[src/rtl/pipe_pkg.sv]
// pipe_pkg: shared constants, entry header and occupancy state encoding for pipeline stage registers
package pipe_pkg;

    localparam int EXC_NONE = 0;
    localparam logic [31:0] HANDLER_PC_DEFAULT = 32'h0000_4180;

    // Encoding doubles as the held-entry count
    typedef enum logic [1:0] {
        EMPTY = 2'd0,
        MAIN  = 2'd1,
        BOTH  = 2'd2
    } state_e;

    // Fixed-width part of every entry; payload and exception code are sized per instance
    typedef struct packed {
        logic [31:0] pc;
        logic        bd;
    } entry_hdr_t;

endpackage

[src/rtl/pipe_stage_reg.sv]
// pipe_stage_reg: valid/ready pipeline register with flush and exception redirect; PIPE_STAGE_SKID_EN adds a skid entry and registered in_ready
module pipe_stage_reg
    import pipe_pkg::*;
#(
    parameter int          PAYLOAD_W  = 32,
    parameter int          EXC_W      = 5,
    parameter logic [31:0] HANDLER_PC = HANDLER_PC_DEFAULT
) (
    input  logic                 clk,
    input  logic                 reset,
    input  logic                 in_valid,
    output logic                 in_ready,
    input  logic [31:0]          in_pc,
    input  logic [PAYLOAD_W-1:0] in_payload,
    input  logic                 in_bd,
    input  logic [EXC_W-1:0]     in_exccode,
    output logic                 out_valid,
    input  logic                 out_ready,
    output logic [31:0]          out_pc,
    output logic [PAYLOAD_W-1:0] out_payload,
    output logic                 out_bd,
    output logic [EXC_W-1:0]     out_exccode,
    input  logic                 flush,
    input  logic                 req,
    output logic [1:0]           occupancy
);

    typedef struct packed {
        entry_hdr_t           hdr;
        logic [PAYLOAD_W-1:0] payload;
        logic [EXC_W-1:0]     exccode;
    } entry_t;

    localparam entry_t HANDLER_ENTRY = '{
        hdr:     '{pc: HANDLER_PC, bd: 1'b0},
        payload: '0,
        exccode: EXC_W'(EXC_NONE)
    };

    state_e state_q, state_d;
    entry_t main_q, main_d, in_entry;
    logic   in_fire, out_fire;

    assign in_entry = '{
        hdr:     '{pc: in_pc, bd: in_bd},
        payload: in_payload,
        exccode: in_exccode
    };

    assign out_valid   = state_q != EMPTY;
    assign out_fire    = out_valid & out_ready;
    assign in_fire     = in_valid & in_ready;
    assign occupancy   = state_q;
    assign out_pc      = main_q.hdr.pc;
    assign out_bd      = main_q.hdr.bd;
    assign out_payload = main_q.payload;
    assign out_exccode = main_q.exccode;

`ifdef PIPE_STAGE_SKID_EN
    entry_t skid_q, skid_d;
    logic   in_ready_q;

    assign in_ready = in_ready_q;
`else
    // Single entry: accept whenever the held entry is absent or leaving this cycle
    assign in_ready = !out_valid | out_ready;
`endif

    // Next-state: req beats flush beats handshake; a killed cycle discards any input transfer
    always_comb begin
        state_d = state_q;
        main_d  = main_q;
`ifdef PIPE_STAGE_SKID_EN
        skid_d  = skid_q;
`endif
        if (req) begin
            state_d = EMPTY;
            main_d  = HANDLER_ENTRY;
        end else if (flush) begin
            state_d = EMPTY;
            main_d  = '0;
        end else begin
            case (state_q)
                EMPTY: begin
                    if (in_fire) begin
                        main_d  = in_entry;
                        state_d = MAIN;
                    end
                end
                MAIN: begin
                    if (in_fire && out_fire) begin
                        main_d = in_entry;
`ifdef PIPE_STAGE_SKID_EN
                    end else if (in_fire) begin
                        skid_d  = in_entry;
                        state_d = BOTH;
`endif
                    end else if (out_fire) begin
                        state_d = EMPTY;
                    end
                end
`ifdef PIPE_STAGE_SKID_EN
                BOTH: begin
                    if (out_fire) begin
                        main_d  = skid_q;
                        state_d = MAIN;
                    end
                end
`endif
                default: state_d = EMPTY;
            endcase
        end
    end

`ifdef PIPE_STAGE_SKID_EN
    // State and storage; in_ready is registered from the next state so it never combines with out_ready
    always_ff @(posedge clk or negedge reset) begin
        if (!reset) begin
            state_q    <= EMPTY;
            main_q     <= '0;
            skid_q     <= '0;
            in_ready_q <= 1'b1;
        end else begin
            state_q    <= state_d;
            main_q     <= main_d;
            skid_q     <= skid_d;
            in_ready_q <= state_d != BOTH;
        end
    end
`else
    // State and storage for the single-entry build
    always_ff @(posedge clk or negedge reset) begin
        if (!reset) begin
            state_q <= EMPTY;
            main_q  <= '0;
        end else begin
            state_q <= state_d;
            main_q  <= main_d;
        end
    end
`endif

endmodule

[config.mk]
export PLATFORM = asap7
export DESIGN_NAME = pipe_stage_reg
export DESIGN_NICKNAME = d
export VERILOG_FILES = /design/src/rtl/pipe_pkg.sv /design/src/rtl/pipe_stage_reg.sv
export SDC_FILE = /design/constraint.sdc
export NUM_CORES = 1
export LEC_CHECK = 0
export BUFFER_PORTS_ARGS = -buffer_cell BUFx2_ASAP7_75t_R
export CAP_MARGIN = 15
export CELL_PAD_IN_SITES_DETAIL_PLACEMENT = 1
export CELL_PAD_IN_SITES_GLOBAL_PLACEMENT = 2
export CORE_ASPECT_RATIO = 1.5
export CORE_UTILIZATION = 35
export CORNER = TC
export CTS_BUF_LIST = BUFx2_ASAP7_75t_R BUFx4_ASAP7_75t_R BUFx8_ASAP7_75t_R
export CTS_CLUSTER_DIAMETER = 20
export DETAILED_ROUTE_END_ITERATION = 8
export GPL_TIMING_DRIVEN = 0
export PLACE_DENSITY_LB_ADDON = 0.1
export SETUP_SLACK_MARGIN = 10.0
export SLEW_MARGIN = 10
export SYNTH_ARGS = -nofsm -noshare
export SYNTH_HDL_FRONTEND = slang
export SYNTH_SLANG_ARGS = --single-unit
[constraint.sdc]
# times in ps, capacitances in fF
create_clock -name clk -period 638 [get_ports clk]
set_clock_uncertainty 20 [all_clocks]
set_input_delay 31.9 -clock clk [delete_from_list [all_inputs] [get_ports clk]]
set_output_delay 31.9 -clock clk [all_outputs]
set_load 2 [all_outputs]
# ---- Word-level counts from Yosys, hierarchy flattened
# Cells that the tools add are included.
dict set report totals {
  input_bits 76
  out_inout_bits 74
  wordCells 31
  ff_bits 72
}
dict set report op_classes {
  eq_ne 5
  bitwise 3
  mux 11
  reduce_logical 7
}
# cell count
set ops {}
lappend ops {{70-bit 2-to-1 mux} 4}
lappend ops {{70-bit case mux with 2 select lines} 1}
lappend ops {{4-bit inequality test, second input constant} 4}
lappend ops {{2-bit 2-to-1 mux} 5}
lappend ops {{3-bit AND reduction} 2}
lappend ops {{2-bit case mux with 2 select lines} 1}
lappend ops {{4-bit nonzero test} 1}
lappend ops {{1-bit AND} 2}
lappend ops {{2-bit by 1-bit equality test with 1-bit output, second input constant} 1}
lappend ops {{2-bit logical NOT} 1}
lappend ops {{2-bit nonzero test} 1}
lappend ops {{1-bit logical AND} 1}
lappend ops {{1-bit logical NOT} 1}
lappend ops {{1-bit OR} 1}

# ---- Depth between registers and ports, before layout
# Gate-level depths: netlist of the first run.
dict set report depth {
  ltp_word 9
  mapped_depth 6
  mapped_depth_nobuf 4
}

# ---- Worst setup path before layout of the first run
# OpenSTA, ideal clock, no wires.
dict set report synth_timing {
  kind {register to register}
  startpoint {register state_q[0] (netlist: occupancy[0])}
  endpoint {register main_q (netlist bit out_payload[18])}
  required_ps 599.1
  arrival_time_ps 187.3
  slack_ps 411.8
  path_buffers 2
  stages_incl_launch_ff 7
  period_less_slack_ps 226.2
  setup_ps 18.9
  cell_sequence {DFFASRHQNx1 -> NOR2x2 -> INVx4 -> AND3x4 -> BUFx12f -> BUFx12f -> AO22x2}
}
dict set report synth_via {
  elab_chain_len 7
  word_cells_on_any_way 15
  cone_classes {eq/ne (3); mux (3); bitwise (3); reduce/logical (6)}
}
# element line
set synth_lines {}
lappend synth_lines {{start: declaration} pipe_stage_reg.sv:40} ;# state_e state_q, state_d;
lappend synth_lines {{start signal: assignment} pipe_stage_reg.sv:137} ;# state_q <= state_d;
lappend synth_lines {{2-bit nonzero test *} pipe_stage_reg.sv:50} ;# assign out_valid = state_q != EMPTY;
lappend synth_lines {{1-bit logical NOT *} pipe_stage_reg.sv:66} ;# assign in_ready = !out_valid | out_ready;
lappend synth_lines {{1-bit OR *} pipe_stage_reg.sv:66}
lappend synth_lines {{named net in_ready} pipe_stage_reg.sv:12} ;# output logic in_ready,
lappend synth_lines {{1-bit AND *} pipe_stage_reg.sv:52} ;# assign in_fire = in_valid & in_ready;
lappend synth_lines {{1-bit logical AND} pipe_stage_reg.sv:91} ;# if (in_fire && out_fire) begin
lappend synth_lines {{4-bit inequality test (no line)} --}
lappend synth_lines {{3-bit AND reduction (no line) *} --}
lappend synth_lines {{end signal: assignment} pipe_stage_reg.sv:138} ;# main_q <= main_d;
lappend synth_lines {{end: declaration} pipe_stage_reg.sv:41} ;# entry_t main_q, main_d, in_entry;
# The timed path passes the listed nets; every way through them passes the cells marked *.
# A chain may end at the register's enable or synchronous reset.

# ---- Final worst setup path of the first run
dict set report layout_timing {
  startpoint {register state_q[0] (netlist: occupancy[0])}
  endpoint {register main_q (netlist bit out_pc[18])}
}
dict set report layout_via {
  elab_chain_len 7
  word_cells_on_any_way 15
  cone_classes {eq/ne (3); mux (3); bitwise (3); reduce/logical (6)}
}
# element line
set layout_lines {}
lappend layout_lines {{2-bit nonzero test} pipe_stage_reg.sv:50}
lappend layout_lines {{1-bit logical NOT} pipe_stage_reg.sv:66}
lappend layout_lines {{1-bit OR} pipe_stage_reg.sv:66}
lappend layout_lines {{1-bit AND} pipe_stage_reg.sv:52}
lappend layout_lines {{1-bit logical AND} pipe_stage_reg.sv:91}
lappend layout_lines {{4-bit inequality test (no line)} --}
lappend layout_lines {{3-bit AND reduction (no line)} --}
# Several ways; a longest one is shown, not always the timed one.

==> impl_metrics.toml, run 1 <==
[status]
status = "finished, violations left"
violations = "negative hold slack"

[routing]
dr.first_iter.drc_count = 42
drc = 0
via_per_inst = 5.21
wl_m4_um = 106
wl_m3_um = 686
detail_route.wirelength_um = 1310
drt_pass1_iterations = 3
vias = 3959
drt-m2-wl_um = 436
wl_per_cell_um = 1.72
antenna_left = 0

[clock_tree]
clkSlewWorstSetupHoldPaths_ps = 23
root_buffer = "BUFx4"
cts_resized = 0
cts_setup_buffers = 0
cts_hold_buf = 115
clock_sinks = 71
cts.path.max_buffers = 2
htreeDepth = 3
cts_made_buffers = 9
cts_tree = "built"
clk_latency_ps = 61

[global_routing]
grt_pass1_vias = 3928
m3_usage_pct = 17.8
grt.busiest_layer = "M3"
grt_start_max_net_pins = 72
grt-ovfl-total = 0
grt_usage_pct = 8.53
m2_usage_pct = 16.4
grt_pass1_wl_um = 1870
grt.m4_usage_pct = 3.58

[die]
rows = 50
core_area_um2 = 122
io_pins = 150
die_h_um = 15.6
start_util_pct = 35.4
die_w_um = 11.1
dieArea_um2 = 172

[placed_design]
routabilityCongestion = 0.525
dpl_cell_area_um2 = 59.9
dp_hpwl_um = 785
portBuffers = 148

[worst_setup_path]
start_kind = "flop"
worst_path_max_delay_cell = "DFFASRHQNx1"
cp_slowest_stage_delay_ps = 70
cp_max_fo = 10
required_ps = 664
crit_top_cell = "BUFx12f"
critPathTopFamily = "buffers and inverters"
crit_chain = "NOR2x2 > INVx4 > AND3x4 > BUFx12f > BUFx12f > AO22x2 > BUFx2"
critPathArrivalTime_ps = 285
worst-path-buf-inv = 4
critical_path.endpoint_type = "flop"
worst-setup-path-type = "reg2reg"

[cells_and_area]
seq_area_um2 = 26.9
antennaDiodeCount = 0
fin_nets = 731
final_util_pct = 61.5
syn2layout_area_growth_pct = 73.8
stdcell_area_um2 = 74.9
multi_input_area_um2 = 10.8
layout-drive-gt1-share_pct = 65.5
fill_cells = 980

[timing]
max_freq_mhz = 3850
fin_hold_ws_ps = -1.39
drv_slew = 0
rsz0062_at_grt = "no"
finalCriticalPeriod_ps = 259
setup_viol = 0
hold_viol = 5
fin_crit_sh_pct = 40.7
slew_headroom_pct = 35.0
tns_ps = 0
tightest_slew_ps = 208

[synth]
syn_area_per_cell_um2 = 0.180
yosysWarnings = 1
yosysMostFrequentCell = "INVx1"
synth_top_area_share_pct = 62.5
async_reset_ff_share_pct = 100
yosys.area.top_type = "DFFASRHQNx1"
netlist_instances = 239
synth-seq-cells = 71
synth-main-ff-cell = "DFFASRHQNx1"
synthDistinctLibCells = 16
yosys-top-cells-area = "DFFASRHQNx1 62%, AO22x2 20%, INVx1 7.4%"
synth_commonest_cells = "73 x INVx1, 71 x DFFASRHQNx1, 60 x AO22x2"
synth_seq_area_share_pct = 62.5
syn-cell-area_um2 = 43.1

[power]
ir_drop_mv = 0.918
swShare_pct = 32.6
p_comb_share_pct = 25.9
switchingPower_w = 0.0000716
seq_power_share_pct = 39.2
intPower_w = 0.000148
power_w = 0.000219
leakagePower_nw = 56.6
powerDensity_nw_per_um2 = 2930
clkPwrFrac_pct = 35.0

[hold_path]
min_path_type = "in2async"

[flow_run]
drv_cap = 0
area by class of cell:
type                       count  area share [%]
sequential                    71            35.9
timing repair buffer         335            32.6
multi-input combinational     76            14.5
inverter                      74            4.38
tie                           72            4.20
tap                          100            3.89
buffer                        16            2.63
clock buffer                  12            1.52
clock inverter                 4           0.350
power by group through the flow:
stage | registers (W) | logic, W | clock network, W
floorplan | 0.0000881 | 0.0000192 | 0
global placement | 0.0000883 | 0.0000366 | 0
detailed placement | 0.0000883 | 0.0000368 | 0
CTS | 0.0000859 | 0.0000483 | 0.0000776
global route | 0.0000861 | 0.0000599 | 0.0000811
finish | 0.0000859 | 0.0000567 | 0.0000766
placed cells by master (no fill, tap or decap):
| cell | count |
|---|---|
| AND3x1 | 1 |
| AND3x4 | 1 |
| AO221x1 | 3 |
| AO22x1 | 7 |
| AO22x2 | 60 |
| BUFx12f | 4 |
| BUFx2 | 346 |
| BUFx3 | 4 |
| BUFx4 | 9 |
| DFFASRHQNx1 | 71 |
| INVx1 | 73 |
| INVx2 | 3 |
| INVx4 | 2 |
| NOR2x1 | 1 |
| NOR2x2 | 1 |
| OA21x2 | 2 |
| TIEHIx1 | 71 |
| TIELOx1 | 1 |
worst paths after layout:
path                                          start                           to  slack (ps)  depth (start not counted)
max                        occupancy[0]$_DFFE_PN0P_       out_pc[18]$_DFFE_PN0P_         379                          7
min                                           reset       out_pc[30]$_DFFE_PN0P_          -1                          2
max reg2reg                occupancy[0]$_DFFE_PN0P_       out_pc[18]$_DFFE_PN0P_         379                          7
min reg2reg                  out_pc[11]$_DFFE_PN0P_       out_pc[11]$_DFFE_PN0P_          48                          2
max in group asynchronous                     reset  out_payload[21]$_DFFE_PN0P_         513                          3
min in group clk                          out_ready     occupancy[0]$_DFFE_PN0P_           3                          4
kinds of logic (layout without fill, tap and decap cells):
kind of cell           Yosys count  count (layout)  share of synthesized area, %
other                            2              72                         0.203
AO/OA/AOI/OAI                   72              72                          23.9
flip-flops                      71              71                          62.5
AND/OR/NAND/NOR                  4               4                          1.22
buffers and inverters           90             441                          12.2
through the flow:
step / setup slack (ps) / cells
after floorplan: 412 / 309
after global placement: 401 / 557
after detailed placement: 401 / 557
after CTS: 382 / 688
after global routing: 371 / 760
final: 379 / 760
sequential cells by signal, summed over array words and instances, names as in the netlist:
name         cells
out_bd           1
out_pc          32
out_payload     32
occupancy        1
out_exccode      5
layer usage:
metal	share of wire [%]	vias up
M1	-	1535
M2	33	2098
M3	53	228
M4	8.1	96
M5	5.7	2
M6	0	0
M7	0	-
No activity file was read; power rests on OpenSTA's default activity.
==> run 2: changes to the inputs <==
--- a/config.mk
+++ b/config.mk
@@ -10,7 +10,7 @@
 export CELL_PAD_IN_SITES_DETAIL_PLACEMENT = 1
 export CELL_PAD_IN_SITES_GLOBAL_PLACEMENT = 2
 export CORE_ASPECT_RATIO = 1.5
-export CORE_UTILIZATION = 35
+export CORE_UTILIZATION = 29
 export CORNER = TC
 export CTS_BUF_LIST = BUFx2_ASAP7_75t_R BUFx4_ASAP7_75t_R BUFx8_ASAP7_75t_R
 export CTS_CLUSTER_DIAMETER = 20
==> constraint.sdc (replaced) <==
# times in ps, capacitances in fF
create_clock -name clk -period 210 [get_ports clk]
set_clock_uncertainty 20 [all_clocks]
set_input_delay 10.5 -clock clk [delete_from_list [all_inputs] [get_ports clk]]
set_output_delay 10.5 -clock clk [all_outputs]
set_load 2 [all_outputs]
==> impl_metrics.toml, run 2 (synthesis gave the netlist of run 1 again) <==
[clock_tree]
cts.path.max_buffers = 2
clkSlewWorstSetupHoldPaths_ps = 24
cts_made_buffers = 9
clock_sinks = 71
htreeDepth = 3
clk_latency_ps = 62
root_buffer = "BUFx4"
cts_tree = "built"

[hold_path]
min_path_type = "in2reg"

[timing]
setup_viol = 72
rsz0062_at_grt = "yes"
max_freq_mhz = 4250
tightest_slew_ps = 105
slew_headroom_pct = 67.0
drv_slew = 0
finalCriticalPeriod_ps = 235
fin_hold_ws_ps = -47.3
setup_ws_ps = -25.5
fin_crit_sh_pct = 112
hold_viol = 14
tns_ps = -1581

[placed_design]
dp_hpwl_um = 813
routabilityCongestion = 0.508
portBuffers = 148
pre_cts_slack_ps = -26.0
dpl_cell_area_um2 = 60.2

[cells_and_area]
layout-drive-gt1-share_pct = 70.3
layout_common_cells = "393 x BUFx2, 73 x INVx1, 71 x DFFASRHQNx1, 71 x TIEHIx1, 65 x AO22x2"
antennaDiodeCount = 0
syn2layout_area_growth_pct = 94.1
final_util_pct = 58.0
final_common_cell = "BUFx2"
fill_cells = 1162
stdcell_area_um2 = 83.6
fin_nets = 821

[routing]
wl_m4_um = 133
wl_per_cell_um = 1.69
wl_m3_um = 769
top_layer = "M5"
via_per_inst = 5.05
vias = 4335
drt_pass1_iterations = 4
detail_route.wirelength_um = 1450
antenna_left = 0
drt-m2-wl_um = 474
drc = 0
dr.first_iter.drc_count = 47

[status]
status = "finished, violations left"
violations = "negative hold slack, negative setup slack"

[power]
ir_drop_mv = 3.10
swShare_pct = 32.3
leakagePower_nw = 68.5
seq_power_share_pct = 35.4
intPower_w = 0.000498
clkPwrFrac_pct = 36.2
powerDensity_nw_per_um2 = 8800
switchingPower_w = 0.000238
p_comb_share_pct = 28.4

[die]
core_area_um2 = 144
start_util_pct = 29.9
io_pins = 150
rows = 54
die_h_um = 16.9
die_w_um = 12.0
dieArea_um2 = 202

[worst_setup_path]
start_kind = "flop"
worst-path-buf-inv = 3
crit_top_cell = "BUFx12f"
cp_slowest_stage_delay_ps = 69
required_ps = 235
critPathArrivalTime_ps = 261
cp_max_fo = 8
crit_chain = "NOR2x2 > INVx4 > AND3x4 > BUFx12f > BUFx12f > AO22x2"
worst_path_max_delay_cell = "DFFASRHQNx1"
worst-setup-path-type = "reg2reg"
critical_path.endpoint_type = "flop"
critPathTopFamily = "flip-flops"

[flow_run]
drv_cap = 0

[global_routing]
grt_pass1_vias = 3888
grt-ovfl-total = 0
grt_usage_pct = 7.18
grt_start_max_net_pins = 72
grt_pass1_wl_um = 1810
==> run 2: changes by cell type in the layout (fill, tap and decap cells not counted), moves of 2 or more <==
cell,change
BUFx12f,+3
INVx2,-2
INVx3,+2
AO22x1,-5
BUFx6f,+7
AO22x2,+5
BUFx3,+29
BUFx2,+47
BUFx8,+3
==> run 2: per-stage QoR <==
step | power, W | cells
floorplan | 0.000326 | 309
global placement | 0.000380 | 565
detailed placement | 0.000381 | 565
CTS | 0.000687 | 705
global route | 0.000763 | 858
finish | 0.000736 | 858
==> run 2: final cells by class <==
class / instances / area (µm²) / share of cell area, %
plain buffers: 16 / 2.49 / 2.98
repair buffers: 425 / 32.1 / 38.4
well taps: 108 / 3.15 / 3.77
clock inverters: 5 / 0.379 / 0.453
tie cells: 72 / 3.15 / 3.77
inverters: 74 / 3.28 / 3.92
multi-input cells: 76 / 10.9 / 13.0
flip-flops and latches: 71 / 26.9 / 32.2
clock buffers: 11 / 1.27 / 1.52
==> run 2: worst register-to-register path, stage delays in order (launching register included) <==
cell         delay (ps)
DFFASRHQNx1          69
NOR2x2               23
INVx4                10
AND3x4               29
BUFx12f              23
BUFx12f              21
AO22x2               23
==> run 2: worst paths after layout <==
| kind | start | to | slack, ps | depth (start not counted) |
|---|---|---|---|---|
| max | occupancy[0]$_DFFE_PN0P_ | out_pc[28]$_DFFE_PN0P_ | -25 | 6 |
| min | req | out_pc[7]$_DFFE_PN0P_ | -47 | 2 |
| max reg2reg | occupancy[0]$_DFFE_PN0P_ | out_pc[28]$_DFFE_PN0P_ | -25 | 6 |
| min reg2reg | out_pc[30]$_DFFE_PN0P_ | out_pc[30]$_DFFE_PN0P_ | 47 | 2 |
| max in group asynchronous | reset | out_exccode[1]$_DFFE_PN0P_ | 119 | 6 |
| min in group asynchronous | reset | out_pc[6]$_DFFE_PN0P_ | 12 | 6 |
==> run 2: power by group through the flow <==
stage,combinational (W),sequential (W),clock (W)
3_5_place_dp,0.000113,0.000268,0
5_1_grt,0.000219,0.000261,0.000282
4_1_cts,0.000156,0.000261,0.000271
2_1_floorplan,0.0000585,0.000268,0
3_3_place_gp,0.000112,0.000268,0
6_report,0.000209,0.000261,0.000266
==> run 2: layer usage <==
layer | track usage, % | vias up
M7 | 0 | -
M6 | 0 | 0
M5 | 3.80 | 0
M4 | 3.24 | 88
M3 | 14.4 | 260
M2 | 14.0 | 2272
M1 | - | 1715
==> run 2: what timing repair did <==
item,4_1_cts,5_1_grt
hold buffers,118,144
endpoints found under the setup margin,73,90
pin swaps,1,0
resized for setup,24,21
endpoints found under the hold margin,142,142
cloned,4,0
setup buffers,2,9
==> run 3: changes to the inputs <==
--- a/config.mk
+++ b/config.mk
@@ -10,7 +10,7 @@
 export CELL_PAD_IN_SITES_DETAIL_PLACEMENT = 1
 export CELL_PAD_IN_SITES_GLOBAL_PLACEMENT = 2
 export CORE_ASPECT_RATIO = 1.5
-export CORE_UTILIZATION = 29
+export CORE_UTILIZATION = 35
 export CORNER = TC
 export CTS_BUF_LIST = BUFx2_ASAP7_75t_R BUFx4_ASAP7_75t_R BUFx8_ASAP7_75t_R
 export CTS_CLUSTER_DIAMETER = 20
@@ -18,6 +18,7 @@
 export GPL_TIMING_DRIVEN = 0
 export PLACE_DENSITY_LB_ADDON = 0.1
 export SETUP_SLACK_MARGIN = 10.0
+export SKIP_CTS_REPAIR_TIMING = 1
 export SLEW_MARGIN = 10
 export SYNTH_ARGS = -nofsm -noshare
 export SYNTH_HDL_FRONTEND = slang
==> constraint.sdc (replaced) <==
# times in ps, capacitances in fF
create_clock -name clk -period 300 [get_ports clk]
set_clock_uncertainty 20 [all_clocks]
set_input_delay 15 -clock clk [delete_from_list [all_inputs] [get_ports clk]]
set_output_delay 15 -clock clk [all_outputs]
set_load 2 [all_outputs]
==> impl_metrics.toml, run 3 (synthesis gave the netlist of run 1 again) <==
[worst_setup_path]
start_kind = "flop"
crit_chain = "NOR2x2 > INVx4 > AND3x4 > BUFx12f > BUFx12f > AO22x2 > BUFx2"
cp_slowest_stage_delay_ps = 70
worst-setup-path-type = "reg2reg"
critPathArrivalTime_ps = 285
required_ps = 326
worst_path_max_delay_cell = "DFFASRHQNx1"
cp_max_fo = 10
crit_top_cell = "BUFx12f"
critical_path.endpoint_type = "flop"

[timing]
fin_crit_sh_pct = 86.6
fin_hold_ws_ps = -48.9
finalCriticalPeriod_ps = 260
max_freq_mhz = 3850
hold_viol = 103
tns_ps = 0
drv_slew = 0
slew_headroom_pct = 27.1
tightest_slew_ps = 233
rsz0062_at_grt = "no"
setup_viol = 0

[cells_and_area]
layout_common_cells = "276 x BUFx2, 73 x INVx1, 71 x DFFASRHQNx1, 71 x TIEHIx1, 60 x AO22x2"
antennaDiodeCount = 0
instances_no_fill = 690
final_util_pct = 57.3
layout-drive-gt1-share_pct = 61.4
syn2layout_area_growth_pct = 62.0
stdcell_area_um2 = 69.8
final_common_cell = "BUFx2"
fill_cells = 935
fin_nets = 661

[placed_design]
routabilityCongestion = 0.525
portBuffers = 148
dp.cells = 557
dpl_cell_area_um2 = 59.9
dp_hpwl_um = 785

[die]
dieArea_um2 = 172
die_w_um = 11.1
core_area_um2 = 122
io_pins = 150
die_h_um = 15.6
rows = 50
start_util_pct = 35.4

[clock_tree]
clock_sinks = 71
cts.path.max_buffers = 2
clk_latency_ps = 61
clkSlewWorstSetupHoldPaths_ps = 23
htreeDepth = 3
cts_made_buffers = 9
cts_tree = "built"
root_buffer = "BUFx4"

[power]
leakagePower_nw = 53.2
powerDensity_nw_per_um2 = 6390
ir_drop_mv = 1.82

[routing]
drt-m2-wl_um = 384
drt_pass1_iterations = 4
via_per_inst = 5.32
vias = 3671
detail_route.wirelength_um = 1170
dr.first_iter.drc_count = 51
wl_per_cell_um = 1.69
wl_m3_um = 591
wl_m4_um = 111
drc = 0
antenna_left = 0

[global_routing]
grt_pass1_wl_um = 1610
grt_usage_pct = 7.47
grt-ovfl-total = 0
grt_start_max_net_pins = 72
grt_pass1_vias = 3260

[hold_path]
min_path_type = "in2reg"

[status]
status = "finished, violations left"
violations = "negative hold slack"

[flow_run]
drv_cap = 0
==> run 3: changes by cell type in the layout (fill, tap and decap cells not counted), sizes merged <==
| cell | previous run | this run |
|---|---|---|
| BUF | 452 | 293 |
| INV | 79 | 78 |
==> run 3: power by group <==
group / total (W) / internal, W / switching [W]
sequential: 0.000183 / 0.000180 / 0.00000307
combinational: 0.000101 / 0.0000532 / 0.0000480
clock: 0.000162 / 0.0000676 / 0.0000943
==> run 3: worst paths after layout <==
kind	start	endpoint	slack, ps	cells past startpoint
worst min register to register	out_payload[25]$_DFFE_PN0P_	out_payload[25]$_DFFE_PN0P_	48	2
worst max register to register	occupancy[0]$_DFFE_PN0P_	out_pc[18]$_DFFE_PN0P_	40	7
max in group asynchronous	reset	occupancy[0]$_DFFE_PN0P_	236	1
worst max-delay path	occupancy[0]$_DFFE_PN0P_	out_pc[18]$_DFFE_PN0P_	40	7
worst min-delay path	in_payload[28]	out_payload[28]$_DFFE_PN0P_	-49	2
min in group asynchronous	reset	out_pc[26]$_DFFE_PN0P_	-38	1
==> run 3: worst max-delay path: cells and delay by family (launching register included) <==
family,cells,cell delay (ps)
compound gates,1,23
flops,1,70
simple gates,2,55
buf+inv,4,71
==> run 3: metal layers <==
metal	track usage, %	vias to the layer above	share of wire, %
M1	-	1395	-
M2	14.7	1970	33
M3	13.7	212	51
M4	3.86	92	9.5
M5	5.02	2	6.9
M6	0	0	0
M7	0	-	0
==> run 3: area by class of cell <==
class	instances	area (µm²)	area share, %
clock buffer	12	1.14	1.63
tie	72	3.15	4.51
tap	100	2.92	4.18
buffer	16	1.97	2.82
inverter	74	3.28	4.70
clock inverter	4	0.262	0.376
timing repair buffer	265	19.3	27.7
multi-input combinational	76	10.8	15.5
sequential	71	26.9	38.6
==> run 3: per-stage QoR <==
step	setup slack, ps	total power [W]
6_report	40.3	0.000446
5_1_grt	32.6	0.000462
4_1_cts	58.3	0.000426
3_5_place_dp	63.1	0.000266
3_3_place_gp	63.3	0.000265
2_1_floorplan	73.8	0.000228
